--- src/rtl/cnn_load_sequencer.sv ---
// Load sequencer for one convolution job: unpacks header/payload streams for the
// data and filter matrices, packs payload into bus writes, then starts the accelerator.
module cnn_load_sequencer #(
  parameter int BUS_ADDR_WIDTH = 32,
  parameter int BUS_DATA_WIDTH = 64,
  parameter int DATA_WIDTH     = 32,
  parameter int MAX_SIZE       = 4096,
  parameter int FILT_BASE_ADDR = 2048,
  localparam int NUM_WORDS = BUS_DATA_WIDTH / DATA_WIDTH,
  localparam int WE_WIDTH  = DATA_WIDTH / 8,
  localparam int DIM_WIDTH = $clog2(MAX_SIZE) + 1
) (
  input  logic                        clkIn,
  input  logic                        rstIn,
  input  logic [DATA_WIDTH-1:0]       dataIn,
  input  logic                        dataValidIn,
  input  logic                        dataLastIn,
  output logic                        dataReadyOut,
  input  logic [DATA_WIDTH-1:0]       filtIn,
  input  logic                        filtValidIn,
  input  logic                        filtLastIn,
  output logic                        filtReadyOut,
  output logic [DIM_WIDTH-1:0]        dataColsOut,
  output logic [DIM_WIDTH-1:0]        dataRowsOut,
  output logic [DIM_WIDTH-1:0]        filtColsOut,
  output logic [DIM_WIDTH-1:0]        filtRowsOut,
  output logic [BUS_ADDR_WIDTH-1:0]   addrOut,
  output logic [BUS_DATA_WIDTH/8-1:0] wrEnOut,
  output logic [BUS_DATA_WIDTH-1:0]   wrDataOut,
  output logic                        startOut,
  input  logic                        doneIn,
  output logic                        busyOut,
  output logic                        errorOut
);

  localparam int LANE_W = (NUM_WORDS > 1) ? $clog2(NUM_WORDS) : 1;
  localparam int BE_W   = BUS_DATA_WIDTH / 8;

  localparam logic [3:0] IDLE   = 4'd0;
  localparam logic [3:0] DCOLS  = 4'd1;
  localparam logic [3:0] DROWS  = 4'd2;
  localparam logic [3:0] DLOAD  = 4'd3;
  localparam logic [3:0] DDRAIN = 4'd4;
  localparam logic [3:0] FCOLS  = 4'd5;
  localparam logic [3:0] FROWS  = 4'd6;
  localparam logic [3:0] FLOAD  = 4'd7;
  localparam logic [3:0] FDRAIN = 4'd8;
  localparam logic [3:0] START  = 4'd9;
  localparam logic [3:0] WAIT   = 4'd10;

  logic [3:0]                state_q, state_d;
  logic [DIM_WIDTH-1:0]      data_cols_q, data_cols_d, data_rows_q, data_rows_d;
  logic [DIM_WIDTH-1:0]      filt_cols_q, filt_cols_d, filt_rows_q, filt_rows_d;
  logic                      cols_big_q, cols_big_d;
  logic [DIM_WIDTH-1:0]      size_q, size_d;
  logic [DIM_WIDTH-1:0]      elem_q, elem_d;
  logic [LANE_W-1:0]         lane_q, lane_d;
  logic [NUM_WORDS-1:0]      fill_q, fill_d;
  logic [BUS_DATA_WIDTH-1:0] pack_q, pack_d;
  logic [BUS_ADDR_WIDTH-1:0] addr_q, addr_d;
  logic [BUS_ADDR_WIDTH-1:0] wr_addr_q, wr_addr_d;
  logic [BE_W-1:0]           wr_en_q, wr_en_d;
  logic [BUS_DATA_WIDTH-1:0] wr_data_q, wr_data_d;
  logic                      start_q, start_d;
  logic                      busy_q, busy_d;
  logic                      error_q, error_d;

  logic                      is_filt, s_valid, s_last, beat, word_big, hdr_bad, group_full;
  logic [DATA_WIDTH-1:0]     s_word;
  logic [DIM_WIDTH-1:0]      cur_cols, elem_plus;
  logic [2*DIM_WIDTH-1:0]    prod;
  logic [NUM_WORDS-1:0]      fill_merge;
  logic [BUS_DATA_WIDTH-1:0] pack_merge;
  logic [BE_W-1:0]           we_merge;

  assign dataReadyOut = (state_q == DCOLS) || (state_q == DROWS) ||
                        (state_q == DLOAD) || (state_q == DDRAIN);
  assign filtReadyOut = (state_q == FCOLS) || (state_q == FROWS) ||
                        (state_q == FLOAD) || (state_q == FDRAIN);

  assign is_filt  = filtReadyOut;
  assign s_word   = is_filt ? filtIn : dataIn;
  assign s_valid  = is_filt ? filtValidIn : dataValidIn;
  assign s_last   = is_filt ? filtLastIn : dataLastIn;
  assign beat     = s_valid && (dataReadyOut || filtReadyOut);
  assign cur_cols = is_filt ? filt_cols_q : data_cols_q;
  assign word_big = s_word > DATA_WIDTH'(MAX_SIZE);
  assign prod     = (2*DIM_WIDTH)'(cur_cols) * (2*DIM_WIDTH)'(s_word[DIM_WIDTH-1:0]);
  // Oversized header words are flagged separately since the latched dims are truncated.
  assign hdr_bad  = s_last || (cur_cols == '0) || (s_word == '0) || cols_big_q ||
                    word_big || (prod > (2*DIM_WIDTH)'(MAX_SIZE));

  assign elem_plus  = elem_q + DIM_WIDTH'(1);
  assign group_full = (lane_q == LANE_W'(NUM_WORDS - 1)) || s_last;
  assign fill_merge = fill_q | (NUM_WORDS'(1) << lane_q);

  always_comb begin
    pack_merge = pack_q;
    pack_merge[lane_q*DATA_WIDTH +: DATA_WIDTH] = s_word;
  end

  generate
    for (genvar gi = 0; gi < NUM_WORDS; gi++) begin : g_we
      assign we_merge[gi*WE_WIDTH +: WE_WIDTH] = {WE_WIDTH{fill_merge[gi]}};
    end
  endgenerate

  always_comb begin
    state_d     = state_q;
    data_cols_d = data_cols_q;
    data_rows_d = data_rows_q;
    filt_cols_d = filt_cols_q;
    filt_rows_d = filt_rows_q;
    cols_big_d  = cols_big_q;
    size_d      = size_q;
    elem_d      = elem_q;
    lane_d      = lane_q;
    fill_d      = fill_q;
    pack_d      = pack_q;
    addr_d      = addr_q;
    wr_addr_d   = wr_addr_q;
    wr_en_d     = '0;
    wr_data_d   = wr_data_q;
    start_d     = 1'b0;
    busy_d      = busy_q;
    error_d     = error_q;

    case (state_q)
      IDLE: begin
        if (dataValidIn) begin
          state_d = DCOLS;
          busy_d  = 1'b1;
          error_d = 1'b0;
        end
      end
      DCOLS, FCOLS: begin
        if (beat) begin
          if (is_filt) filt_cols_d = s_word[DIM_WIDTH-1:0];
          else         data_cols_d = s_word[DIM_WIDTH-1:0];
          cols_big_d = word_big;
          if (s_last) begin
            error_d = 1'b1;
            busy_d  = 1'b0;
            state_d = IDLE;
          end else begin
            state_d = is_filt ? FROWS : DROWS;
          end
        end
      end
      DROWS, FROWS: begin
        if (beat) begin
          if (is_filt) filt_rows_d = s_word[DIM_WIDTH-1:0];
          else         data_rows_d = s_word[DIM_WIDTH-1:0];
          if (hdr_bad) begin
            error_d = 1'b1;
            busy_d  = !s_last;
            state_d = s_last ? IDLE : (is_filt ? FDRAIN : DDRAIN);
          end else begin
            size_d  = prod[DIM_WIDTH-1:0];
            elem_d  = '0;
            lane_d  = '0;
            fill_d  = '0;
            pack_d  = '0;
            addr_d  = is_filt ? BUS_ADDR_WIDTH'(FILT_BASE_ADDR) : '0;
            state_d = is_filt ? FLOAD : DLOAD;
          end
        end
      end
      DLOAD, FLOAD: begin
        if (beat) begin
          elem_d = elem_plus;
          if (group_full) begin
            wr_en_d   = we_merge;
            wr_data_d = pack_merge;
            wr_addr_d = addr_q;
            addr_d    = addr_q + BUS_ADDR_WIDTH'(1);
            lane_d    = '0;
            fill_d    = '0;
            pack_d    = '0;
          end else begin
            pack_d = pack_merge;
            fill_d = fill_merge;
            lane_d = lane_q + LANE_W'(1);
          end
          if (s_last) begin
            if (elem_plus == size_q) begin
              state_d = is_filt ? START : FCOLS;
            end else begin
              error_d = 1'b1;
              busy_d  = 1'b0;
              state_d = IDLE;
            end
          end else if (elem_plus == size_q) begin
            error_d = 1'b1;
            state_d = is_filt ? FDRAIN : DDRAIN;
          end
        end
      end
      DDRAIN, FDRAIN: begin
        if (beat && s_last) begin
          busy_d  = 1'b0;
          state_d = IDLE;
        end
      end
      START: begin
        start_d = 1'b1;
        state_d = WAIT;
      end
      WAIT: begin
        if (doneIn) begin
          busy_d  = 1'b0;
          state_d = IDLE;
        end
      end
      default: state_d = IDLE;
    endcase
  end

  always_ff @(posedge clkIn) begin
    if (rstIn) begin
      state_q     <= IDLE;
      data_cols_q <= '0;
      data_rows_q <= '0;
      filt_cols_q <= '0;
      filt_rows_q <= '0;
      cols_big_q  <= 1'b0;
      size_q      <= '0;
      elem_q      <= '0;
      lane_q      <= '0;
      fill_q      <= '0;
      pack_q      <= '0;
      addr_q      <= '0;
      wr_addr_q   <= '0;
      wr_en_q     <= '0;
      wr_data_q   <= '0;
      start_q     <= 1'b0;
      busy_q      <= 1'b0;
      error_q     <= 1'b0;
    end else begin
      state_q     <= state_d;
      data_cols_q <= data_cols_d;
      data_rows_q <= data_rows_d;
      filt_cols_q <= filt_cols_d;
      filt_rows_q <= filt_rows_d;
      cols_big_q  <= cols_big_d;
      size_q      <= size_d;
      elem_q      <= elem_d;
      lane_q      <= lane_d;
      fill_q      <= fill_d;
      pack_q      <= pack_d;
      addr_q      <= addr_d;
      wr_addr_q   <= wr_addr_d;
      wr_en_q     <= wr_en_d;
      wr_data_q   <= wr_data_d;
      start_q     <= start_d;
      busy_q      <= busy_d;
      error_q     <= error_d;
    end
  end

  assign dataColsOut = data_cols_q;
  assign dataRowsOut = data_rows_q;
  assign filtColsOut = filt_cols_q;
  assign filtRowsOut = filt_rows_q;
  assign addrOut     = wr_addr_q;
  assign wrEnOut     = wr_en_q;
  assign wrDataOut   = wr_data_q;
  assign startOut    = start_q;
  assign busyOut     = busy_q;
  assign errorOut    = error_q;

endmodule

--- config.mk ---
export PLATFORM = ihp-sg13g2
export DESIGN_NAME = cnn_load_sequencer
export DESIGN_NICKNAME = d
export VERILOG_FILES = /design/src/rtl/cnn_load_sequencer.sv
export SDC_FILE = /design/constraint.sdc
export NUM_CORES = 1
export LEC_CHECK = 0
export BUFFER_PORTS_ARGS = -buffer_cell sg13g2_buf_2
export CORE_UTILIZATION = 65
export CTS_CLUSTER_SIZE = 4
export DETAILED_ROUTE_END_ITERATION = 6
export PLACE_DENSITY = 0.91
export SYNTH_ARGS = -nofsm -noshare
export SYNTH_HDL_FRONTEND = slang
export SYNTH_SLANG_ARGS = --single-unit
--- constraint.sdc ---
create_clock -name clkIn -period 8.31 [get_ports clkIn]
set_input_delay 0.4155 -clock clkIn [delete_from_list [all_inputs] [get_ports clkIn]]
set_output_delay 0.4155 -clock clkIn [all_outputs]
set_load 0.01 [all_outputs]
# Word level (Yosys, flattened, before mapping)

Cells that the tools add are included.

Register bits after elaboration: 286
Bits of input ports: 71
Output and inout bits: 161
Logic and storage cells: 167

Add/subtract/negate cells: 4
Multipliers: 1
Order comparisons: 2
Eq/ne operators: 25
Shift operators: 3
Muxes and demuxes: 69
Bitwise operators: 6
Reduce and logical (&&, ||, !) cells: 39

Operators with widths:

| operator                 | number |
|---|---|
| $mux 64                  | 4 |
| $mux 32                  | 5 |
| $pmux 64 s2              | 1 |
| $bwmux 64                | 1 |
| $pmux 32 s2              | 1 |
| $shift 32x34->64 const A | 1 |
| $shiftx 32x34->64        | 1 |
| $mux 13                  | 4 |
| $mux 4                   | 13 |
| $neg 6->34               | 1 |
| $add 32x1->32 const B    | 1 |
| $gt 32x13->1 const B     | 1 |
| $logic_not 32->1         | 1 |
| $pmux 4 s7               | 1 |
| $gt 26x13->1 const B     | 1 |
| $mul 13x13->26           | 1 |
| $mux 1                   | 26 |
| $pmux 13 s2              | 1 |
| $ne 2x2->1 const B       | 12 |
| $reduce_and 3->1         | 6 |
| $eq 4x3->1 const B       | 4 |
| $add 13x1->13 const B    | 1 |
| $eq 13x13->1             | 1 |
| $logic_not 13->1         | 1 |
| 30 further kinds         | 59 |

# Depth between registers and ports, before layout

Gate-level depths: netlist of the first run.

Word-level depth: 14
Depth in mapped cells: 38
Mapped depth without buffers: 24

# Worst setup path after synthesis of the first run

No wires, ideal clock.

Kind: reg2reg
Start point: register state_q[1]
End point: register elem_q[6]
Library setup time: 0.124 ns
Arrival: 3.935 ns
Data required time: 8.186 ns
Path slack: 4.251 ns
Cell stages (with the launch flop): 33
Path buffers: 9
Period minus slack after synthesis: 4.059 ns
Path through: dfrbpq_1 > buf_8 > or2_1 > buf_4 > buf_16 > buf_8 > a21o_1 > a221oi_1 > buf_1 > buf_8 > nand4_1 > o21ai_1 > xnor2_1 > xnor2_1 > xnor2_1 > xor2_1 > or3_1 > buf_1 > nand2_1 > xnor2_1 > xor2_1 > xor2_1 > and4_2 > a21oi_1 > o21ai_1 > o21ai_1 > mux2_2 > nor4_2 > buf_8 > nor2_2 > buf_8 > o21ai_1 > a21oi_2

Cells in the longest elaborated chain, start to end: 13
Elaborated cells between the ends (all ways): 38
Classes of those cells: mul: 1; order compare: 2; eq/ne: 11; mux: 5; reduce/logical: 19

Ends and longest elaborated chain:

| what                                                    | RTL line | RTL |
|---|---|---|
| start: declaration                                      | 51       | `logic [3:0] state_q, state_d;` |
| start signal: assignment                                | 240      | `state_q <= state_d;` |
| branches (longest 13 deep; another with $mul 13x13->26) | -        |  |
| end signal: assignment                                  | 247      | `elem_q <= elem_d;` |
| end: declaration                                        | 56       | `logic [DIM_WIDTH-1:0] elem_q, elem_d;` |

Several ways; the timed one is not identified.
A chain may end at the register's enable or synchronous reset.

# Final worst setup path of the first run

Start point: register state_q[1]
End point: register pack_q[20]

Cells in the longest elaborated chain, start to end: 13
Elaborated cells between the ends (all ways): 43
Classes of those cells: mul: 1; order compare: 2; eq/ne: 11; shift: 1; mux: 8; reduce/logical: 20

Ends and longest elaborated chain:

| what                                                    | RTL line | RTL |
|---|---|---|
| branches (longest 13 deep; another with $mul 13x13->26) | -        |  |
| end signal: assignment                                  | 250      | `pack_q <= pack_d;` |
| end: declaration                                        | 59       | `logic [BUS_DATA_WIDTH-1:0] pack_q, pack_d;` |

Several ways; the timed one is not identified. The select of a mux whose other input is x is not followed.

==> results of run 1 <==
[power breakdown]
group / switching [W] / internal, W
sequential: 0.0000227 / 0.00188
clock: 0.000651 / 0.00168
combinational: 0.00164 / 0.000779
[layout make-up]
class | count | area, um^2 | area share [%]
Timing Repair Buffer | 556 | 4450 | 8.54
Tie cell | 282 | 2050 | 3.92
Clock inverter | 1 | 7.26 | 0.0139
Sequential cell | 282 | 13800 | 26.5
Clock buffer | 97 | 4380 | 8.39
Multi-Input combinational cell | 2733 | 27100 | 51.9
Inverter | 72 | 394 | 0.755
[sequential cells by signal, summed over array words and instances (netlist names), 32 cells and up]
signal,flops
addr_q,32
addrOut,32
pack_q,64
wrDataOut,64
[placed cells by master (no fill, tap or decap), drive strengths merged]
| cell type | count |
|---|---|
| mux4 | 2 |
| and4 | 9 |
| and2 | 112 |
| and3 | 28 |
| xor2 | 54 |
| a22oi | 83 |
| dfrbpq | 282 |
| or4 | 7 |
| or2 | 60 |
| a21o | 74 |
| buf | 653 |
| nor4 | 18 |
| nor2 | 312 |
| inv | 73 |
| nand2b | 76 |
| nand2 | 494 |
| a221oi | 98 |
| nand3b | 45 |
| mux2 | 75 |
| nand3 | 95 |
| a21oi | 339 |
| nand4 | 77 |
| xnor2 | 167 |
| tiehi | 282 |
| o21ai | 280 |
| nor3 | 129 |
| nor2b | 49 |
| or3 | 50 |
[routing by layer]
metal   part of all wire (%)  global-route usage (%)  vias to the layer above
Metal5                  0.46                  0.0418                        -
Metal4                    17                    4.76                       87
Metal3                    39                    25.1                     2787
Metal2                    44                    45.2                    13394
Metal1                     -                       -                    12949
[through the flow]
stage | utilization (%) | hold WS [ns] | cells | area [um^2] | total power (W)
after floorplan | - | 0.254 | 3838 | 48400 | 0.00380
after global placement | 67.8 | 0.263 | 3925 | 47800 | 0.00414
after detailed placement | 67.8 | 0.266 | 3925 | 47800 | 0.00417
after CTS | 74.0 | 0.273 | 4023 | 52200 | 0.00653
after global routing | 74.0 | 0.281 | 4023 | 52200 | 0.00686
final | 74.0 | 0.272 | 4023 | 52200 | 0.00665
[final timing paths]
kind	start	end	slack [ns]	cells after the start
worst max register to register	state_q[1]$_SDFFE_PP0P_	pack_q[20]$_SDFFE_PP0P_	1.46	33
worst max-delay path	state_q[1]$_SDFFE_PP0P_	pack_q[20]$_SDFFE_PP0P_	1.46	33
worst min-delay path	pack_q[58]$_SDFFE_PP0P_	pack_q[58]$_SDFFE_PP0P_	0.27	1
worst min register to register	pack_q[58]$_SDFFE_PP0P_	pack_q[58]$_SDFFE_PP0P_	0.27	1
[kinds of logic (layout without fill, tap and decap cells)]
family          count (synthesis)  after routing  synth area share [%]
simple gates                 1561           1561                  29.1
compound gates                874            874                  19.3
buf+inv                       541            726                  11.7
flops                         282            282                  29.8
xor+xnor                      221            221                  6.93
mux                            77             77                  3.11
other cells                     1            282                0.0157
==> key figures, run 1 <==
Clock tree
  • Number of setup buffers added after CTS: 0
  • CTS resizes: 0
  • Num Clock Sinks: 282
  • H-Tree Depth: 4
  • CTS root buf: buf_8
  • TritonCTS clock tree: built
  • Clock-pin slew of the registers on the worst-case setup and hold paths: 0.02 ns
  • Worst-case clock buffer depth: 3
  • Clock insertion delay at the later pin of the skew report: 0.42 ns
  • Hold_buf cts: 0
  • Number of buffers created by CTS: 88

STA
  • Slew headroom: a little under three fifths
  • RSZ-0062 raised after global routing: no
  • Fin crit share: 82.4%
  • Setup violators final: 0
  • Setup tns final: 0 ns
  • Final Worst Setup Slack: 1.46 ns
  • Slew Viols, Final: 0
  • Max-fanout violation count: 1
  • Post-layout min period: 6.85 ns
  • Slew @ Worst Pin: between 1 and 1.5 ns
  • Clk_skew: 0.0204 ns
  • Final Hold Fails: 0
  • Fmax: 146 MHz

Cells and area
  • Area grow syn2layout: 12.6%
  • Nets: 4086
  • Fillers: between 2000 and 3000
  • Share of layout cells above drive strength 1: under 10%
  • Diode count: 0

Routing
  • Vias/cell: 7.26
  • Drt first pass iters: 5
  • Final ANT Viol Nets: 0
  • Drt drc: 0
  • WL per Instance: about 32 um
  • Final WL: roughly 130000 um
  • Vias: 29217
  • Metal2 wire length: 56900 um
  • Routed wl Metal4: 21900 um
  • DRC marker count from the first detailed-route iteration: about 3800
  • Wire length on Metal3: 50600 um

Die
  • Total Die Area: 0.0912 mm^2
  • Std-Cell Rows: 70
  • Die X: 302 um
  • # Taps: 0
  • Die Height: 302 um
  • Core footprint: 0.0705 mm^2
  • Initial Util: 65.7%
  • Ports: 232

Placed design
  • Dpl ws: around 2.0 ns
  • Dpl hpwl: around 87000 um
  • IO Port Bufs: roughly 230
  • Placer Congestion: 0.604

Power
  • Pwr Density: 128 mW/mm^2
  • Leakage: between 1500 and 2000 nW
  • Peak VDD IR: 4370 uV

Logic synthesis
  • Synth Area per Inst: between 10 and 15 um^2
  • Post-synth top cells: nand2_1, a21oi_1, nor2_1
  • Post-synthesis sequential area ratio: 29.8%
  • Synth Register Bits: 282
  • Synthesis Warnings: 1
  • Area contributors post-synth: dfrbpq_1, nand2_1, a21oi_1
  • Top FF cell, synth: dfrbpq_1
  • Cell with the most instances after synthesis: nand2_1
  • Mapped cell area: 0.0463 mm^2
  • Yosys cell types: between 40 and 50
  • Yosys top cell by area: dfrbpq_1
  • Cells after Synth: 3557
  • Post-synth top area share: 29.8%

Flow run
  • Max Cap Viol: 0

Worst setup path
  • Worst Setup Start Kind: register
  • Worst Path Arrival: 7.12 ns
  • Critical path type: register to register
  • Most used cell, CP: buf_1
  • Max incr delay on CP: 0.47 ns
  • CP endpoint kind: register
  • CP bufs+invs: 10
  • Delay-heaviest family, CP: compound AO/OA/AOI/OAI gates
  • CP max FO: 8
  • WP data required: 8.59 ns
  • Slowest CP cell: nor4_2

Outcome
  • Failing checks: max-fanout violations
  • Status: complete, but fails checks

Global routing
  • First-pass GRT wire length: 194000 um
  • Vias in the first global route: 26722
  • Global route overflow: 0
  • Pin count of the biggest net entering global routing: 17
  • Initial antenna violation count: 0
  • Tot GR Track Use: 18.2%

Hold path
  • Hold Path Class: register to register
No activity file was read; power rests on OpenSTA's default activity.
==> inputs of run 2 (changes only) <==
- CORE_UTILIZATION: 65 -> 62
- PLACE_DENSITY: 0.91 -> 0.88
- clock period: 8.31 -> 6.5 ns (I/O delays scaled with it)
==> key figures, run 2 (synthesis gave the netlist of run 1 again) <==
Outcome
  • Status: complete, but fails checks (unchanged)
  • Failing checks: max-fanout violations (unchanged)

Die
  • Initial Util: 63.3% (was 65.7%)
  • # Taps: 0 (unchanged)
  • Die Height: 308 um (was 302 um)
  • Core footprint: 0.0732 mm^2 (was 0.0705 mm^2)
  • Die X: 308 um (was 302 um)
  • Std-Cell Rows: 71 (was 70)
  • Total Die Area: 0.0951 mm^2 (was 0.0912 mm^2)
  • Ports: 232 (unchanged)

Worst setup path
  • Most used cell, CP: buf_1 (unchanged)
  • CP endpoint kind: register (unchanged)
  • Worst Setup Start Kind: register (unchanged)
  • Worst Path Arrival: 6.35 ns (was 7.12 ns)
  • Critical path type: register to register (unchanged)
  • CP max FO: 8 (unchanged)
  • CP bufs+invs: 8 (was 10)
  • Slowest CP cell: a21oi_1 (was nor4_2)
  • WP data required: 6.77 ns (was 8.59 ns)
  • Max incr delay on CP: 0.33 ns (was 0.47 ns)
  • Delay-heaviest family, CP: compound AO/OA/AOI/OAI gates (unchanged)

Global routing
  • Initial antenna violation count: 0 (unchanged)
  • Tot GR Track Use: 16.9% (was 18.2%)
  • First-pass GRT wire length: 190000 um (was 194000 um)
  • Global route overflow: 0 (unchanged)
  • Pin count of the biggest net entering global routing: 17 (unchanged)
  • Vias in the first global route: 26538 (was 26722)

Cells and area
  • Share of layout cells above drive strength 1: 9.19% (was 8.85%)
  • Commonest non-fill, non-tap cell in the layout: nand2_1 (unchanged)
  • Non-filler cells, final: 4060 (was 4023)
  • Diode count: 0 (unchanged)
  • Fin util: 71.8% (was 74.0%)
  • Commonest non-fill, non-tap cells in the layout: nand2_1, buf_1, a21oi_1 (was nand2_1, a21oi_1, buf_1)
  • Nets: 4123 (was 4086)
  • Area grow syn2layout: 13.5% (was 12.6%)

STA
  • Slew Viols, Final: 0 (unchanged)
  • Slew headroom: 65.8% (was 57.5%)
  • Slew @ Worst Pin: 0.858 ns (was 1.07 ns)
  • Max-fanout violation count: 1 (unchanged)
  • Fmax: 164 MHz (was 146 MHz)
  • Clk_skew: 0.0147 ns (was 0.0204 ns)
  • Post-layout min period: 6.08 ns (was 6.85 ns)
  • Final Worst Setup Slack: 0.417 ns (was 1.46 ns)
  • Final Hold Fails: 0 (unchanged)
  • Setup violators final: 0 (unchanged)
  • Setup tns final: 0 ns (unchanged)
  • Fin crit share: 93.6% (was 82.4%)

Hold path
  • Hold Path Class: input port to register (was register to register)

Placed design
  • IO Port Bufs: 231 (unchanged)
  • Dpl cells: 3952 (was 3925)
  • Dpl ws: 0.516 ns (was 1.96 ns)
  • Placer Congestion: 0.578 (was 0.604)
  • Dpl hpwl: 87700 um (was 86600 um)

Clock tree
  • TritonCTS clock tree: built (unchanged)
  • H-Tree Depth: 4 (unchanged)
  • Number of buffers created by CTS: 88 (unchanged)
  • Clock insertion delay at the later pin of the skew report: 0.41 ns (was 0.42 ns)
  • Worst-case clock buffer depth: 3 (unchanged)
  • CTS root buf: buf_8 (unchanged)
  • Clock-pin slew of the registers on the worst-case setup and hold paths: 0.02 ns (about the same)
  • Hold_buf cts: 0 (unchanged)
  • Num Clock Sinks: 282 (unchanged)

Power
  • Peak VDD IR: 3810 uV (was 4370 uV)
  • Pwr Density: 163 mW/mm^2 (was 128 mW/mm^2)
  • Leakage: 1670 nW (was 1530 nW)
  • Total Power: 0.00857 W (was 0.00665 W)

Routing
  • Final ANT Viol Nets: 0 (unchanged)
  • Drt first pass iters: 5 (unchanged)
  • Vias: 28810 (was 29217)
  • Wire length on Metal3: 50500 um (was 50600 um)
  • Metal2 wire length: 56700 um (was 56900 um)
  • Final WL: 126000 um (was 130000 um)
  • Routed wl Metal4: 18200 um (was 21900 um)
  • Drt drc: 0 (unchanged)
  • DRC marker count from the first detailed-route iteration: 3112 (was 3755)
  • Vias/cell: 7.10 (was 7.26)
  • WL per Instance: 31.1 um (was 32.3 um)

Flow run
  • Max Cap Viol: 0 (unchanged)
## run 2: cell count changes in the layout (fill, tap and decap cells not counted), sizes merged
cell  change
buf      +37
## run 2: final cells by class
cell class,instances,area [um^2]
Tie cell,282,2050
Multi-Input combinational cell,2733,27100
Timing Repair Buffer,593,4840
Sequential cell,282,13800
Clock inverter,1,7.26
Inverter,72,394
Fill cell,3156,20600
Clock buffer,97,4380
## run 2: power breakdown
part / internal, W / switching, W
sequential: 0.00240 / 0.0000262
clock: 0.00215 / 0.000819
combinational: 0.00106 / 0.00212
total: 0.00560 / 0.00297
## run 2: path summary, 6_finish.rpt
kind / startpoint / to / slack [ns] / depth (start not counted)
max: state_q[1]$_SDFFE_PP0P_ / addr_q[10]$_SDFFE_PP0P_ / 0.42 / 31
min: rstIn / pack_q[44]$_SDFFE_PP0P_ / 0.23 / 3
max reg2reg: state_q[1]$_SDFFE_PP0P_ / addr_q[10]$_SDFFE_PP0P_ / 0.42 / 31
min reg2reg: pack_q[42]$_SDFFE_PP0P_ / pack_q[42]$_SDFFE_PP0P_ / 0.27 / 1
## run 2: per-layer routing
layer	vias up	global-route usage, %	part of all wire, %
Metal4	86	3.54	14
Metal3	2390	23.9	40
Metal5	-	0.156	0.52
Metal1	13025	-	-
Metal2	13309	41.9	45
## run 2: metrics by stage
step                      instance area [um^2]  hold WS (ns)
after global routing                     52500         0.196
final                                    52500         0.230
after detailed placement                 48000         0.266
after CTS                                52400         0.242
after global placement                   48000         0.263
after floorplan                          48400         0.254
## run 2: what timing repair did
action,in CTS,in global routing
hold endpoints to repair,0,0
gates resized for setup,0,1
setup buffers,0,10
setup endpoints to repair,0,78
## run 2: worst min-delay path, cell delays in order
cell and delay, ns:
buf_2 0.09, nor3_2 0.09, and2_1 0.09
==> inputs of run 3 (changes only) <==
- RECOVER_POWER: default -> 100
==> key figures, run 3 (synthesis gave the netlist of run 1 again) <==
Clock tree
  • H-Tree Depth: 4 (unchanged)
  • Clock-pin slew of the registers on the worst-case setup and hold paths: 0.02 ns (about the same)
  • Num Clock Sinks: 282 (unchanged)
  • Hold_buf cts: 0 (unchanged)
  • Worst-case clock buffer depth: 3 (unchanged)
  • Clock insertion delay at the later pin of the skew report: 0.41 ns (about the same)
  • Number of buffers created by CTS: 88 (unchanged)
  • TritonCTS clock tree: built (unchanged)
  • CTS root buf: buf_8 (unchanged)

Die
  • Initial Util: 63.3% (unchanged)
  • Ports: 232 (unchanged)
  • # Taps: 0 (unchanged)
  • Std-Cell Rows: 71 (unchanged)
  • Core footprint: 0.0732 mm^2 (unchanged)
  • Die Height: 308 um (unchanged)
  • Die X: 308 um (unchanged)
  • Total Die Area: 0.0951 mm^2 (unchanged)

Cells and area
  • Commonest non-fill, non-tap cell in the layout: buf_1 (was nand2_1)
  • Share of layout cells above drive strength 1: 5.17% (was 9.19%)
  • Nets: 4123 (unchanged)
  • Commonest non-fill, non-tap cells in the layout: buf_1, nand2_1, a21oi_1 (was nand2_1, buf_1, a21oi_1)
  • Area grow syn2layout: 12.8% (was 13.5%)
  • Fin area: 0.0522 mm^2 (was 0.0525 mm^2)
  • Diode count: 0 (unchanged)
  • Non-filler cells, final: 4060 (unchanged)

STA
  • Clk_skew: 0.0152 ns (was 0.0147 ns)
  • Final Worst Setup Slack: 0.310 ns (was 0.417 ns)
  • Final Hold Fails: 0 (unchanged)
  • Setup violators final: 0 (unchanged)
  • Slew Viols, Final: 0 (unchanged)
  • Fin crit share: 95.2% (was 93.6%)
  • Setup tns final: 0 ns (unchanged)
  • Fmax: 162 MHz (was 164 MHz)
  • Slew headroom: 65.5% (was 65.8%)
  • Slew @ Worst Pin: 0.866 ns (was 0.858 ns)
  • Post-layout min period: 6.19 ns (was 6.08 ns)
  • Max-fanout violation count: 1 (unchanged)

Global routing
  • Pin count of the biggest net entering global routing: 17 (unchanged)
  • Tot GR Track Use: 16.9% (unchanged)
  • Global route overflow: 0 (unchanged)
  • Initial antenna violation count: 0 (unchanged)
  • First-pass GRT wire length: 190000 um (unchanged)
  • Vias in the first global route: 26538 (unchanged)

Worst setup path
  • Worst Setup Start Kind: register (unchanged)
  • Slowest CP cell: nand3_1 (was a21oi_1)
  • Max incr delay on CP: 0.35 ns (was 0.33 ns)
  • Worst Path Arrival: 6.45 ns (was 6.35 ns)
  • CP max FO: 8 (unchanged)
  • Most used cell, CP: buf_1 (unchanged)
  • CP endpoint kind: register (unchanged)
  • WP data required: 6.76 ns (was 6.77 ns)
  • Critical path type: register to register (unchanged)

Routing
  • Wire length on Metal3: 50600 um (was 50500 um)
  • Drt first pass iters: 6 (was 5)
  • WL per Instance: 31.1 um (about the same)
  • Top Metal Used: Metal5 (unchanged)
  • Metal2 wire length: 56100 um (was 56700 um)
  • Routed wl Metal4: 18700 um (was 18200 um)
  • Vias/cell: 7.13 (was 7.10)
  • Final ANT Viol Nets: 0 (unchanged)
  • Final WL: 126000 um (about the same)
  • Drt drc: 0 (unchanged)
  • Vias: 28957 (was 28810)
  • DRC marker count from the first detailed-route iteration: 3376 (was 3112)

Power
  • Peak VDD IR: 3900 uV (was 3810 uV)
  • Total Power: 0.00856 W (was 0.00857 W)
  • Pwr Density: 164 mW/mm^2 (was 163 mW/mm^2)
  • Leakage: 1670 nW (about the same)

Placed design
  • Dpl ws: 0.516 ns (unchanged)
  • Placed cell area: 0.0480 mm^2 (unchanged)
  • IO Port Bufs: 231 (unchanged)
  • Placer Congestion: 0.578 (unchanged)
  • Dpl hpwl: 87700 um (unchanged)
  • Dpl cells: 3952 (unchanged)

Outcome
  • Failing checks: max-fanout violations (unchanged)
  • Status: complete, but fails checks (unchanged)

Hold path
  • Hold Path Class: input port to register (unchanged)

Flow run
  • Max Cap Viol: 0 (unchanged)
[run 3: changes by cell type in the layout (fill, tap and decap cells not counted)]
cell / previous run / this run
buf_1: 346 / 507
buf_2: 240 / 80
buf_8: 6 / 5
inv_1: 71 / 72
inv_2: 2 / 1
nor3_1: 125 / 126
nor3_2: 4 / 3
[run 3: final timing paths]
check | from | endpoint | slack, ns | cells after the start
worst max-delay path | state_q[2]$_SDFFE_PP0P_ | addr_q[5]$_SDFFE_PP0P_ | 0.31 | 32
worst max register to register | state_q[2]$_SDFFE_PP0P_ | addr_q[5]$_SDFFE_PP0P_ | 0.31 | 32
worst min register to register | pack_q[42]$_SDFFE_PP0P_ | pack_q[42]$_SDFFE_PP0P_ | 0.27 | 1
worst min-delay path | rstIn | pack_q[42]$_SDFFE_PP0P_ | 0.22 | 3
[run 3: metal layers]
metal / vias to the layer above / track usage [%]
Metal5: - / 0.156
Metal4: 84 / 3.54
Metal3: 2485 / 23.9
Metal2: 13366 / 41.9
Metal1: 13022 / -
[run 3: critical path, delay by kind of cell, from the launching register on]
family	cells	cell delay, ns
AOI/OAI and AO/OA	12	1.94
xor gates and xnor gates	1	0.32
buffers and inverters	10	1.69
DFF	1	0.17
muxes	1	0.27
and+or+nand+nor	8	1.65
[run 3: area by class of cell]
| type | count | area, um^2 |
|---|---|---|
| fillers | 3263 | 20900 |
| clock inverters | 1 | 7.26 |
| clock buffers | 97 | 4380 |
| flip-flops and latches | 282 | 13800 |
| repair buffers | 593 | 4530 |
| inverters | 72 | 392 |
| multi-input cells | 2733 | 27100 |
| tie cells | 282 | 2050 |
[run 3: metrics by stage]
stage | util [%] | hold WS [ns]
floorplan | - | 0.254
global placement | 65.6 | 0.263
detailed placement | 65.6 | 0.266
CTS | 71.6 | 0.242
global route | 71.4 | 0.196
finish | 71.4 | 0.223
[run 3: timing repair]
| item | CTS | global route |
|---|---|---|
| setup buffers | 0 | 10 |
| resized for setup | 0 | 1 |
| endpoints found under the setup margin | 0 | 78 |
[run 3: power breakdown]
| group | switching [W] | total [W] | internal (W) |
|---|---|---|---|
| registers | 0.0000259 | 0.00243 | 0.00240 |
| clock network | 0.000821 | 0.00297 | 0.00215 |
| logic | 0.00212 | 0.00317 | 0.00104 |
